--- src/rtl/router_pkg.sv ---
// Shared router types: default port count, owner-index width and allocator FSM states.
// Latency: n/a (types and constants only).
// Backpressure: n/a.
package router_pkg;

    localparam int N    = 4;
    localparam int IDXW = 2;

    typedef logic [IDXW-1:0] port_idx_t;

    typedef enum logic {
        IDLE   = 1'b0,
        LOCKED = 1'b1
    } state_t;

endpackage

--- src/rtl/rr_pick.sv ---
// Rotating-priority picker: first set bit of req at or after base, in circular order.
// Latency: purely combinational.
// Backpressure: none; the result is only a suggestion the caller may ignore.
module rr_pick #(
    parameter int N    = router_pkg::N,
    parameter int IDXW = router_pkg::IDXW
) (
    input  logic [N-1:0]    req,
    input  logic [IDXW-1:0] base,
    output logic [N-1:0]    onehot,
    output logic            found
);

    // Walk the N positions starting at base and keep only the first requester.
    always_comb begin
        logic [IDXW-1:0] idx;
        onehot = '0;
        found  = 1'b0;
        idx    = '0;
        for (int k = 0; k < N; k++) begin
            idx = IDXW'((int'(base) + k) % N);
            if (!found && req[idx]) begin
                onehot[idx] = 1'b1;
                found       = 1'b1;
            end
        end
    end

endmodule

--- src/rtl/out_port_alloc.sv ---
// Output-port allocator: round-robin grant locked to one input for a whole packet (head..tail).
// Latency: grant appears one cycle after request; back-to-back packets re-grant with no idle bubble.
// Backpressure: out_ready=0 or a dropped owner request stalls the packet in place; no preemption, no timeout.
module out_port_alloc #(
    parameter int N    = router_pkg::N,
    parameter int IDXW = router_pkg::IDXW
) (
    input  logic            clk,
    input  logic            reset,
    input  logic            en,
    input  logic [N-1:0]    req,
    input  logic [N-1:0]    tail,
    input  logic            out_ready,
    output logic [N-1:0]    gnt,
    output logic            xfer,
    output logic            busy,
    output logic [IDXW-1:0] owner,
    output logic [15:0]     flit_cnt
);

    import router_pkg::*;

    state_t          state;
    logic [IDXW-1:0] ptr;
    logic [IDXW-1:0] owner_next;
    logic [IDXW-1:0] base;
    logic [N-1:0]    pick_oh;
    logic            pick_found;
    logic [IDXW-1:0] pick_idx;
    logic            tail_xfer;

    // While locked the search starts just past the owner, so the finishing input ranks last.
    always_comb begin
        owner_next = (owner == IDXW'(N - 1)) ? '0 : owner + IDXW'(1);
        base       = (state == LOCKED) ? owner_next : ptr;
        xfer       = (|(gnt & req)) & out_ready;
        tail_xfer  = xfer & tail[owner];
        busy       = (state == LOCKED);
    end

    rr_pick #(
        .N    (N),
        .IDXW (IDXW)
    ) u_pick (
        .req    (req),
        .base   (base),
        .onehot (pick_oh),
        .found  (pick_found)
    );

    // Encode the one-hot pick into an owner index.
    always_comb begin
        pick_idx = '0;
        for (int i = 0; i < N; i++) begin
            if (pick_oh[i]) begin
                pick_idx = IDXW'(i);
            end
        end
    end

    // Allocation FSM: grant on request, hold through the packet, re-grant or release on tail.
    always_ff @(posedge clk or negedge reset) begin
        if (!reset) begin
            state <= IDLE;
            gnt   <= '0;
            owner <= '0;
            ptr   <= '0;
        end else begin
            case (state)
                IDLE: begin
                    if (en && pick_found) begin
                        gnt   <= pick_oh;
                        owner <= pick_idx;
                        state <= LOCKED;
                    end
                end
                LOCKED: begin
                    if (tail_xfer) begin
                        ptr <= owner_next;
                        if (en && pick_found) begin
                            gnt   <= pick_oh;
                            owner <= pick_idx;
                        end else begin
                            gnt   <= '0;
                            owner <= '0;
                            state <= IDLE;
                        end
                    end
                end
                default: begin
                    state <= IDLE;
                    gnt   <= '0;
                    owner <= '0;
                end
            endcase
        end
    end

    // Free-running count of flits sent downstream; wraps naturally at 16 bits.
    always_ff @(posedge clk or negedge reset) begin
        if (!reset) begin
            flit_cnt <= '0;
        end else if (xfer) begin
            flit_cnt <= flit_cnt + 16'd1;
        end
    end

endmodule

--- config.mk ---
export PLATFORM = asap7
export DESIGN_NAME = out_port_alloc
export DESIGN_NICKNAME = d
export VERILOG_FILES = /design/src/rtl/router_pkg.sv /design/src/rtl/rr_pick.sv /design/src/rtl/out_port_alloc.sv
export SDC_FILE = /design/constraint.sdc
export NUM_CORES = 1
export LEC_CHECK = 0
export BUFFER_PORTS_ARGS = -buffer_cell BUFx2_ASAP7_75t_R
export CAP_MARGIN = 20
export CORE_MARGIN = 1.2
export CORE_UTILIZATION = 41
export CORNER = TC
export CTS_CLUSTER_SIZE = 25
export DETAILED_ROUTE_END_ITERATION = 16
export GPL_TIMING_DRIVEN = 1
export PLACE_DENSITY = 0.67
export RECOVER_POWER = 50
export SETUP_SLACK_MARGIN = 40.0
export SLEW_MARGIN = 20
export SYNTH_ARGS = -nofsm -noshare
export SYNTH_HDL_FRONTEND = slang
export SYNTH_SLANG_ARGS = --single-unit
--- constraint.sdc ---
# times in ps, capacitances in fF
create_clock -name clk -period 250 [get_ports clk]
set_input_delay 25 -clock clk [delete_from_list [all_inputs] [get_ports clk]]
set_output_delay 25 -clock clk [all_outputs]
set_load 2 [all_outputs]
==> results of run 1 <==
-- cells by family after synthesis --
logic type	after synthesis	synth area share (%)
AOI/OAI and AO/OA	36	19.5
xor gates and xnor gates	11	8.42
buffers and inverters	34	8.56
DFF	25	44.5
other	1	0.205
and+or+nand+nor	41	18.8
-- area by class of cell --
type	instances	share of cell area (%)
clock buffers	4	1.29
inverters	30	4.67
multi-input cells	88	32.0
flip-flops and latches	25	28.9
well taps	52	4.63
tie cells	25	3.34
repair buffers	88	25.1
-- stage by stage --
stage               total power [uW]  cells  hold slack (ps)
global route                     165    312             4.29
floorplan                       89.6    172             3.84
detailed placement              97.2    283             46.1
finish                           160    312             7.60
global placement                97.3    283             46.3
CTS                              160    301            0.146
-- Yosys cell counts --
library cell / n
AOI211x1: 1
OR3x2: 1
OA211x2: 5
NOR2x2: 2
AO221x1: 2
INVx1: 25
AND3x4: 1
XOR2x2: 1
OAI21x1: 7
AO22x2: 1
OR3x1: 6
OR5x1: 1
INVx2: 5
TIEHIx1: 1
BUFx2: 2
AND5x1: 1
XNOR2x2: 8
AO32x1: 1
OA21x2: 6
OR2x2: 5
NAND3x1: 1
OR4x1: 1
DFFASRHQNx1: 25
NOR2x1: 7
NAND2x1: 5
AND4x1: 1
XNOR2x1: 2
AND2x2: 5
AO21x1: 4
AND3x1: 4
AO21x2: 2
BUFx6f: 2
AOI21x1: 4
AO22x1: 3
-- worst max-delay path: cells and delay by family (launching register included) --
family	cells	cell delay [ps]
flops	1	72
simple gates	4	143
compound gates	1	17
xor+xnor	1	14
-- registers in the layout, indices dropped and copies added, names as in the netlist --
signal,count
gnt,4
flit_cnt,16
busy,1
owner,2
ptr,2
-- worst max-delay path by stage --
stage	endpoint	cells after the start
floorplan	flit_cnt[15]	6
global placement	flit_cnt[15]	6
detailed placement	flit_cnt[15]	6
CTS	flit_cnt[15]	6
global route	flit_cnt[15]	6
finish	flit_cnt[15]	6
-- power by group through the flow --
stage	Combinational [uW]	Sequential [uW]	Clock [uW]
after floorplan	7.51	82.1	0
after global placement	15.2	82.1	0
after detailed placement	15.1	82.1	0
after CTS	15.6	78.9	65.8
after global routing	17.0	78.9	69.6
final	15.9	78.9	64.9
-- timing repair --
action	in CTS	in global routing
setup buffers	12	10
endpoints found under the hold margin	26	6
pin swaps	21	10
hold buffers	2	1
setup endpoints to repair	30	33
gates resized for setup	23	15
-- per-layer routing --
metal | part of all wire [%] | up-vias
M4 | 9.3 | 20
M7 | 0 | -
M1 | - | 678
M6 | 0 | 0
M3 | 50 | 64
M5 | 4.2 | 0
M2 | 37 | 923
==> metrics.md, run 1 <==
| Metric | Value |
|---|---|
| CP peak stage delay | `72 ps` |
| Mapped Cells | `148` |
| Worst skew pair latency | `50 ps` |
| Reg2Reg Launch Point | `flit_cnt[4]` |
| DR DRC count | `0` |
| Outcome | `finished, violations left` |
| Post-DP HPWL | `334 um` |
| Fin crit period | `259 ps` |
| Largest net degree at the start of global routing | `26` |
| CP Launch Type | `flop` |
| M3 WL | `214 um` |
| Critical path type | `flop to flop` |
| R2R Setup Slk | `-9 ps` |
| WHS Endpoint | `busy` |
| Sequential share of the synthesized area | `44.5%` |
| Die W | `9.61 um` |
| Initial core utilization | `42.5%` |
| Dominant cells by area after synthesis | `DFFASRHQNx1, XNOR2x2, INVx1` |
| Distinct cells, synth | `34` |
| FF+latch count, synth | `25` |
| Pwr/cell area | `4880 nW/um2` |
| Clk_skew | `4.80 ps` |
| Worst Path Required | `288 ps` |
| Psw | `45.7 uW` |
| Most frequent cells in the layout | `BUFx3, BUFx2, DFFASRHQNx1, TIEHIx1, INVx1` |
| Worst Setup Slack, final | `-8.61 ps` |
| First-pass GRT wire length | `689 um` |
| Pint | `114 uW` |
| Worst r2r dst | `flit_cnt[15]` |
| Area of the multi-input gates | `10.5 um2` |
| Post-layout util | `65.5%` |
| Row cnt | `26` |
| Vias in the first global route | `1561` |
| M2 Track Usage GR | `12.3%` |
| CTS tree | `done` |
| FMAX | `3870 MHz` |
| Post-route ant nets | `0` |
| Hold Crit Class | `primary input to flop` |
| Drt first pass iters | `3` |
| Number of port buffers | `35` |
| Detailed Route WL | `432 um` |
| Post-route setup TNS | `-45.5 ps` |
| CTS buffer count | `3` |
| Crit path DAT | `296 ps` |
| Slew Limit Fails | `0` |
| Max-cap viol count | `0` |
| # diodes | `0` |
| GR Layer Usage M4 | `1.72%` |
| DIE AREA | `92.3 um2` |
| Worst-Margin Slew | `108 ps` |
| Total track usage | `5.88%` |
| Slowest CP cell | `DFFASRHQNx1` |
| Clk pwr share | `40.6%` |
| Ys Warns | `1` |
| Drt via density | `5.40` |
| GR Overflow Total | `0` |
| Final #Nets | `273` |
| Sw frac | `28.6%` |
| Filler Cell Count | `282` |
| Height of the die | `9.61 um` |
| Max Buffers Root-to-Sink | `2` |
| Clk root buf | `BUFx2` |
| CP max FO | `4` |
| Synth area leader | `DFFASRHQNx1` |
| Initial drt markers | `21` |
| Num ports | `36` |
| Critical Path Start | `flit_cnt[4]` |
| Pleak | `0.0374 uW` |
| Top cell type's share of synthesized area | `44.5%` |
| Worst-path cell chain | `NOR2x1, AND5x2, OAI21x1, OR3x2, OR3x1, XNOR2x1` |
| Syn avg cell area | `0.144 um2` |
| Core area | `50.0 um2` |
| Hold Path Cell Cnt | `3` |
| Final GP Congestion | `0.535` |
| Failing checks | `negative setup slack` |
| RSZ-0062 raised after global routing | `true` |
| Grt peak-use layer | `M2` |
| Vias | `1685` |
| Part of the cycle the worst path needs | `103%` |
| Clock transition at the registers of the reported paths | `43 ps` |
| Combinational power share | `10.0%` |
| Peak VDD IR | `1.89 mV` |
| Most common cell after layout, fill and taps aside | `BUFx3` |
| Final std cell area, no fill | `32.8 um2` |
| Power share of the sequential group | `49.4%` |
| Hold Vio Cnt, Final | `0` |
| Depth of the most critical reg-to-reg path | `6` |
| WL M4 | `40 um` |
| Hold_sp | `en` |
| Share of cells above drive strength 1 | `56.2%` |
| Post-place setup slack | `-9.37 ps` |
| Worst rel slew slack | `66.3%` |
| Final setup violation count | `10` |
| H-tree depth | `1` |
| Area of the mapped netlist | `21.3 um2` |
| Worst setup EP type | `flop` |
| CTS sink count | `25` |
| Area post-placement | `28.8 um2` |
| M2 WL | `159 um` |
| Area grow syn2layout | `54.0%` |
| Reg area | `9.48 um2` |
| Wirelength per Cell | `1.38 um` |
| GR Util M3 | `12.1%` |
Power figures use the tool's default switching activity.
==> run 2, diff against run 1 <==
--- a/config.mk
+++ b/config.mk
@@ -5,15 +5,14 @@
 export SDC_FILE = /design/constraint.sdc
 export NUM_CORES = 1
 export LEC_CHECK = 0
+export ABC_AREA = 1
 export BUFFER_PORTS_ARGS = -buffer_cell BUFx2_ASAP7_75t_R
 export CAP_MARGIN = 20
 export CORE_MARGIN = 1.2
 export CORE_UTILIZATION = 41
 export CORNER = TC
-export CTS_CLUSTER_SIZE = 25
 export DETAILED_ROUTE_END_ITERATION = 16
 export GPL_TIMING_DRIVEN = 1
-export PLACE_DENSITY = 0.67
 export RECOVER_POWER = 50
 export SETUP_SLACK_MARGIN = 40.0
 export SLEW_MARGIN = 20
==> run 2 against run 1 <==
Net effect: the run still ends with negative setup slack unresolved; core utilization shrank 1.3 points; clock power shrank 17%; combinational power grew to 52 times the previous value; cell count grew 35%; synthesized cell count grew 50%; non-clock buffer count grew 26; critical path depth grew 6; register-to-register slack lost 91 ps; total power grew to 6.6 times the previous value; global-route usage grew 0.64 points; flip-flop and latch count is the same; die area grew 29%; largest cell class unchanged; largest power group is now combinational logic; highest routed layer unchanged.
==> metrics.md, run 2 <==
| Metric | Value |
|---|---|
| Total track usage | `6.52%` |
| Ys Warns | `1` |
| Number of port buffers | `35` |
| Clock transition at the registers of the reported paths | `48 ps` |
| First-pass GRT wire length | `1030 um` |
| Final setup violation count | `24` |
| Hold Crit Class | `primary input to flop` |
| Outcome | `finished, violations left` |
| Vias | `2350` |
| Worst Setup Slack, final | `-100 ps` |
| Pleak | `0.0433 uW` |
| Crit path max-delay family | `simple AND/OR/NAND/NOR gates` |
| Final GP Congestion | `0.562` |
| Sequential share of the synthesized area | `32.0%` |
| Most common cell after layout, fill and taps aside | `BUFx3` |
| Count leader, synth | `INVx1` |
| Part of the cycle the worst path needs | `140%` |
| Fin crit period | `350 ps` |
| Pwr/cell area | `24100 nW/um2` |
| Largest net degree at the start of global routing | `16` |
| Ys flop type | `DFFASRHQNx1` |
| Initial core utilization | `43.4%` |
| Clk root buf | `BUFx2` |
| Final std cell area, no fill | `43.8 um2` |
| Worst setup EP type | `flop` |
| Hold Vio Cnt, Final | `0` |
| Dominant cells by area after synthesis | `DFFASRHQNx1, OAI21x1, XOR2x2` |
| Post-DP HPWL | `469 um` |
| M2 WL | `262 um` |
| CTS tree | `done` |
| CP max FO | `5` |
| Post-route ant nets | `0` |
| Worst rel slew slack | `78.3%` |
| Syn avg cell area | `0.134 um2` |
| CP peak stage delay | `69 ps` |
| # diodes | `0` |
| H-tree depth | `1` |
| Max Buffers Root-to-Sink | `2` |
| Slew Limit Fails | `0` |
| Distinct cells, synth | `29` |
| DIE AREA | `119 um2` |
| Wirelength per Cell | `1.47 um` |
| Filler Cell Count | `406` |
| Row cnt | `30` |
| Core area | `68.2 um2` |
| Failing checks | `negative setup slack` |
| Synth area leader | `DFFASRHQNx1` |
| CTS buffer count | `3` |
| Share of cells above drive strength 1 | `51.1%` |
| Slowest CP cell | `DFFASRHQNx1` |
| FFs w/ async S/R, synth | `100%` |
| Post-synth top cells | `INVx1, DFFASRHQNx1, NAND2x1` |
| Vias in the first global route | `2228` |
| Peak VDD IR | `5.46 mV` |
| Max-cap viol count | `0` |
| Overall Power | `1060 uW` |
| Drt first pass iters | `3` |
| Max reg flops | `16` |
| Worst skew pair latency | `53 ps` |
| Hold Slack | `8.58 ps` |
| Buffers and inverters on the worst path | `2` |
| Num ports | `36` |
| RSZ-0062 raised after global routing | `true` |
| Critical path type | `flop to flop` |
| Drt via density | `5.60` |
| Area grow syn2layout | `47.9%` |
| Detailed Route WL | `616 um` |
| Mapped Cells | `222` |
| Most frequent cells in the layout | `BUFx3, BUFx2, DFFASRHQNx1, TIEHIx1, NAND2x1` |
| Area of the mapped netlist | `29.6 um2` |
| Crit path DAT | `387 ps` |
| M3 WL | `295 um` |
| Post-place setup slack | `-97.4 ps` |
| CTS sink count | `25` |
| Clk_skew | `6.38 ps` |
| Initial drt markers | `29` |
| Height of the die | `10.9 um` |
| FMAX | `2860 MHz` |
| Worst-Margin Slew | `69.3 ps` |
| Top reg by flops | `flit_cnt` |
| Post-route setup TNS | `-1011 ps` |
| Worst-path cell chain | `BUFx6f, XOR2x1, AOI21x1, AOI21x1, NOR2x2, OAI21x1, NOR2x2, BUFx4f, NAND3x1, NAND2x1, NAND2x1, NAND2x2` |
| Final #Nets | `373` |
| Top cell type's share of synthesized area | `32.0%` |
| Area post-placement | `39.4 um2` |
| GR Overflow Total | `0` |
| Largest regs | `flit_cnt (16), gnt (4)` |
| CP Launch Type | `flop` |
| DR DRC count | `0` |
| FF+latch count, synth | `25` |
| Top layer in use | `M5` |
| Die W | `10.9 um` |
| Worst Path Required | `287 ps` |
| WL M4 | `42 um` |
run 2: cell families (layout without fill, tap and decap cells):
| logic type | Yosys count | in the layout | share of synthesized area [%] |
|---|---|---|---|
| and+or+nand+nor | 86 | 86 | 31.0 |
| xor gates and xnor gates | 16 | 16 | 8.76 |
| other | 1 | 25 | 0.148 |
| buffers and inverters | 40 | 154 | 8.21 |
| DFF | 25 | 25 | 32.0 |
| AOI/OAI and AO/OA | 54 | 54 | 19.9 |
run 2: worst register-to-register path, stage delays in order (launching register included):
cell	delay, ps
DFFASRHQNx1	69
BUFx6f	27
XOR2x1	29
AOI21x1	39
AOI21x1	26
NOR2x2	18
OAI21x1	20
NOR2x2	19
BUFx4f	25
NAND3x1	11
NAND2x1	21
NAND2x1	18
NAND2x2	13
run 2: final timing paths:
kind	startpoint	to	slack [ps]	depth (start not counted)
max in group asynchronous	reset	flit_cnt[2]	164	5
hold / removal	en	busy	9	3
min in group asynchronous	reset	flit_cnt[4]	14	4
hold reg to reg	flit_cnt[15]	flit_cnt[15]	75	2
setup reg to reg	owner[0]	gnt[2]	-100	12
setup / recovery	owner[0]	gnt[2]	-100	12
run 2: power by group:
part	switching, uW	internal [uW]	leakage (uW)	total [uW]
clock network	39.2	14.5	0.000307	53.7
logic	447	386	0.0389	833
registers	24.1	145	0.00405	169
run 2: per-layer routing:
metal,vias to the layer above,GRT usage [%]
M1,951,-
M2,1278,15.4
M3,102,13.1
M4,19,1.53
M5,0,1.48
M6,0,0
M7,-,0
run 2: cell type report:
type,instances,area [um2],area share [%]
Tap cell,60,1.75,3.99
Clock buffer,3,0.219,0.499
Timing Repair Buffer,114,11.2,25.4
Tie cell,25,1.09,2.50
Inverter,36,1.92,4.39
Clock inverter,1,0.0875,0.200
Multi-Input combinational cell,156,18.1,41.4
Sequential cell,25,9.48,21.6
run 2: metrics by stage:
step	cells	util (%)
after CTS	411	62.3
after floorplan	246	-
after global routing	420	64.2
after global placement	386	57.7
final	420	64.2
after detailed placement	386	57.7
run 2: timing repair:
| item | in CTS | in global routing |
|---|---|---|
| gates resized for setup | 25 | 15 |
| pin swaps | 21 | 21 |
| endpoints found under the setup margin | 31 | 32 |
| endpoints found under the hold margin | 26 | 0 |
| setup buffers | 16 | 9 |
| hold buffers | 5 | 0 |
==> run 3, diff against run 2 <==
==> constraint.sdc (replaced) <==
# times in ps, capacitances in fF
create_clock -name clk -period 410 [get_ports clk]
set_input_delay 41 -clock clk [delete_from_list [all_inputs] [get_ports clk]]
set_output_delay 41 -clock clk [all_outputs]
set_load 2 [all_outputs]
==> run 3 against run 2 <==
Net effect: the flow now finishes without violations; register-to-register slack improved by 150 ps; non-clock buffer count decreased by 58; fmax decreased by 2.5%; worst setup slack improved by 150 ps; via count decreased by 11%; sequential power decreased by 38%; critical endpoint unchanged.
==> metrics.md, run 3 (synthesis results as in run 2) <==
| Metric | Value |
|---|---|
| Outcome | `complete, no violations` |
| # diodes | `0` |
| Depth of the most critical reg-to-reg path | `12` |
| CP max FO | `7` |
| Max Buffers Root-to-Sink | `2` |
| Share of cells above drive strength 1 | `36.8%` |
| WL M4 | `29 um` |
| Hold Vio Cnt, Final | `0` |
| Final GP Congestion | `0.541` |
| Part of the cycle the worst path needs | `87.6%` |
| Die W | `10.9 um` |
| Clock transition at the registers of the reported paths | `45 ps` |
| Filler Cell Count | `395` |
| R2R Setup Slk | `51 ps` |
| Detailed Route WL | `543 um` |
| Pwr/cell area | `15300 nW/um2` |
| M3 WL | `255 um` |
| WHS Endpoint | `busy` |
| First-pass GRT wire length | `892 um` |
| Worst Setup Slack, final | `50.9 ps` |
| Fin crit period | `359 ps` |
| CTS tree | `done` |
| Vias in the first global route | `1886` |
| Area of the multi-input gates | `17.7 um2` |
| Pleak | `0.0282 uW` |
| Core area | `68.2 um2` |
| Worst setup EP type | `flop` |
| Vias | `2099` |
| CTS sink count | `25` |
| Slew Limit Fails | `0` |
| Max reg flops | `16` |
| Hold Slack | `10.7 ps` |
| Worst Path Required | `450 ps` |
| Worst rel slew slack | `64.2%` |
| Area grow syn2layout | `23.7%` |
| Reg area | `9.48 um2` |
| Top reg by flops | `flit_cnt` |
| Clk_skew | `5.95 ps` |
| H-tree depth | `1` |
| Reg2Reg Launch Point | `owner[0]` |
| Num ports | `36` |
| Initial drt markers | `63` |
| Total track usage | `5.58%` |
| CTS buffer count | `3` |
| DIE AREA | `119 um2` |
| Post-route setup TNS | `0 ps` |
| CP Launch Type | `flop` |
| M2 WL | `244 um` |
| Worst skew pair latency | `51 ps` |
| Drt via density | `5.80` |
| Final #Nets | `315` |
| Drt first pass iters | `2` |
| GR Overflow Total | `0` |
| Critical path type | `flop to flop` |
| Max-cap viol count | `0` |
| Crit path DAT | `399 ps` |
| Height of the die | `10.9 um` |
| Most common cell after layout, fill and taps aside | `BUFx2` |
| Hold Crit Class | `primary input to flop` |
| Post-route ant nets | `0` |
| Row cnt | `30` |
| Final setup violation count | `0` |
| Number of port buffers | `35` |
| DR DRC count | `0` |
| FMAX | `2780 MHz` |
| Worst-Margin Slew | `114 ps` |
| Wirelength per Cell | `1.50 um` |
| Initial core utilization | `43.4%` |
| Clk root buf | `BUFx2` |
| Most frequent cells in the layout | `BUFx2, INVx1, DFFASRHQNx1, TIEHIx1, NAND2x1` |
| Hold_sp | `en` |
| Worst r2r dst | `gnt[2]` |
| Hold Path Cell Cnt | `2` |
| Largest net degree at the start of global routing | `26` |
| Peak VDD IR | `3.35 mV` |
| Largest regs | `flit_cnt (16), gnt (4)` |
| Post-place setup slack | `20.2 ps` |
| RSZ-0062 raised after global routing | `false` |
| Post-DP HPWL | `425 um` |
[run 3: changes by cell type in the layout (fill, tap and decap cells not counted), moves of 3 or more]
cell / delta
BUFx3: -39
BUFx6f: -16
INVx1: +10
INVx2: -10
AND2x2: +3
AND2x4: -3
BUFx12f: -3
[run 3: metrics by stage]
step                      utilization, %  cell area, um2  total power, uW  std cells
final                               53.7            36.7              560        362
after global routing                53.7            36.7              587        362
after CTS                           51.9            35.4              526        350
after detailed placement            50.8            34.7              481        341
after global placement              50.8            34.7              481        341
after floorplan                        -            30.7              431        246
[run 3: worst max path at each step]
| stage | start | to | slack, ps |
|---|---|---|---|
| floorplan | busy | owner[1] | 42 |
| global placement | owner[0] | owner[1] | 22 |
| detailed placement | owner[0] | owner[1] | 20 |
| CTS | owner[0] | gnt[3] | 42 |
| global route | busy | owner[1] | 39 |
| finish | owner[0] | gnt[2] | 51 |
[run 3: critical path, stage by stage (launching register included)]
cell and delay [ps]:
DFFASRHQNx1 68, BUFx6f 28, XOR2x1 29, AOI21x1 39
NAND2x2 17, BUFx3 28, AO21x1 24, NAND2x1 24
NAND2x2 18, AOI21x1 16, BUFx6f 23, OAI21x1 14
NAND2x2 15
[run 3: report_power, final]
part           total [uW]  internal, uW  switching, uW  leakage (uW)
Clock                31.7          8.86           22.9      0.000307
Combinational         425           173            251        0.0239
Sequential            104          88.6           15.6       0.00405
Total                 560           271            290        0.0282
[run 3: routing by layer]
| metal | up-vias | part of all wire, % | track usage [%] |
|---|---|---|---|
| M3 | 90 | 47 | 10.6 |
| M1 | 834 | - | - |
| M2 | 1157 | 45 | 13.6 |
| M6 | 0 | 0 | 0 |
| M4 | 18 | 5.3 | 1.50 |
| M7 | - | 0 | 0 |
| M5 | 0 | 2.6 | 1.31 |
[run 3: layout make-up]
cell class / count / area share (%)
tie: 25 / 2.98
multi-input combinational: 156 / 48.2
sequential: 25 / 25.8
clock inverter: 1 / 0.239
tap: 60 / 4.77
clock buffer: 3 / 0.596
timing repair buffer: 56 / 12.5
inverter: 36 / 4.85
[run 3: what timing repair did]
action | in CTS | in global routing
hold buffers | 1 | 0
endpoints found under the hold margin | 6 | 0
pin swaps | 2 | 15
gates cloned | 0 | 0
setup endpoints to repair | 6 | 6
setup buffers | 4 | 12
gates resized for setup | 1 | 5
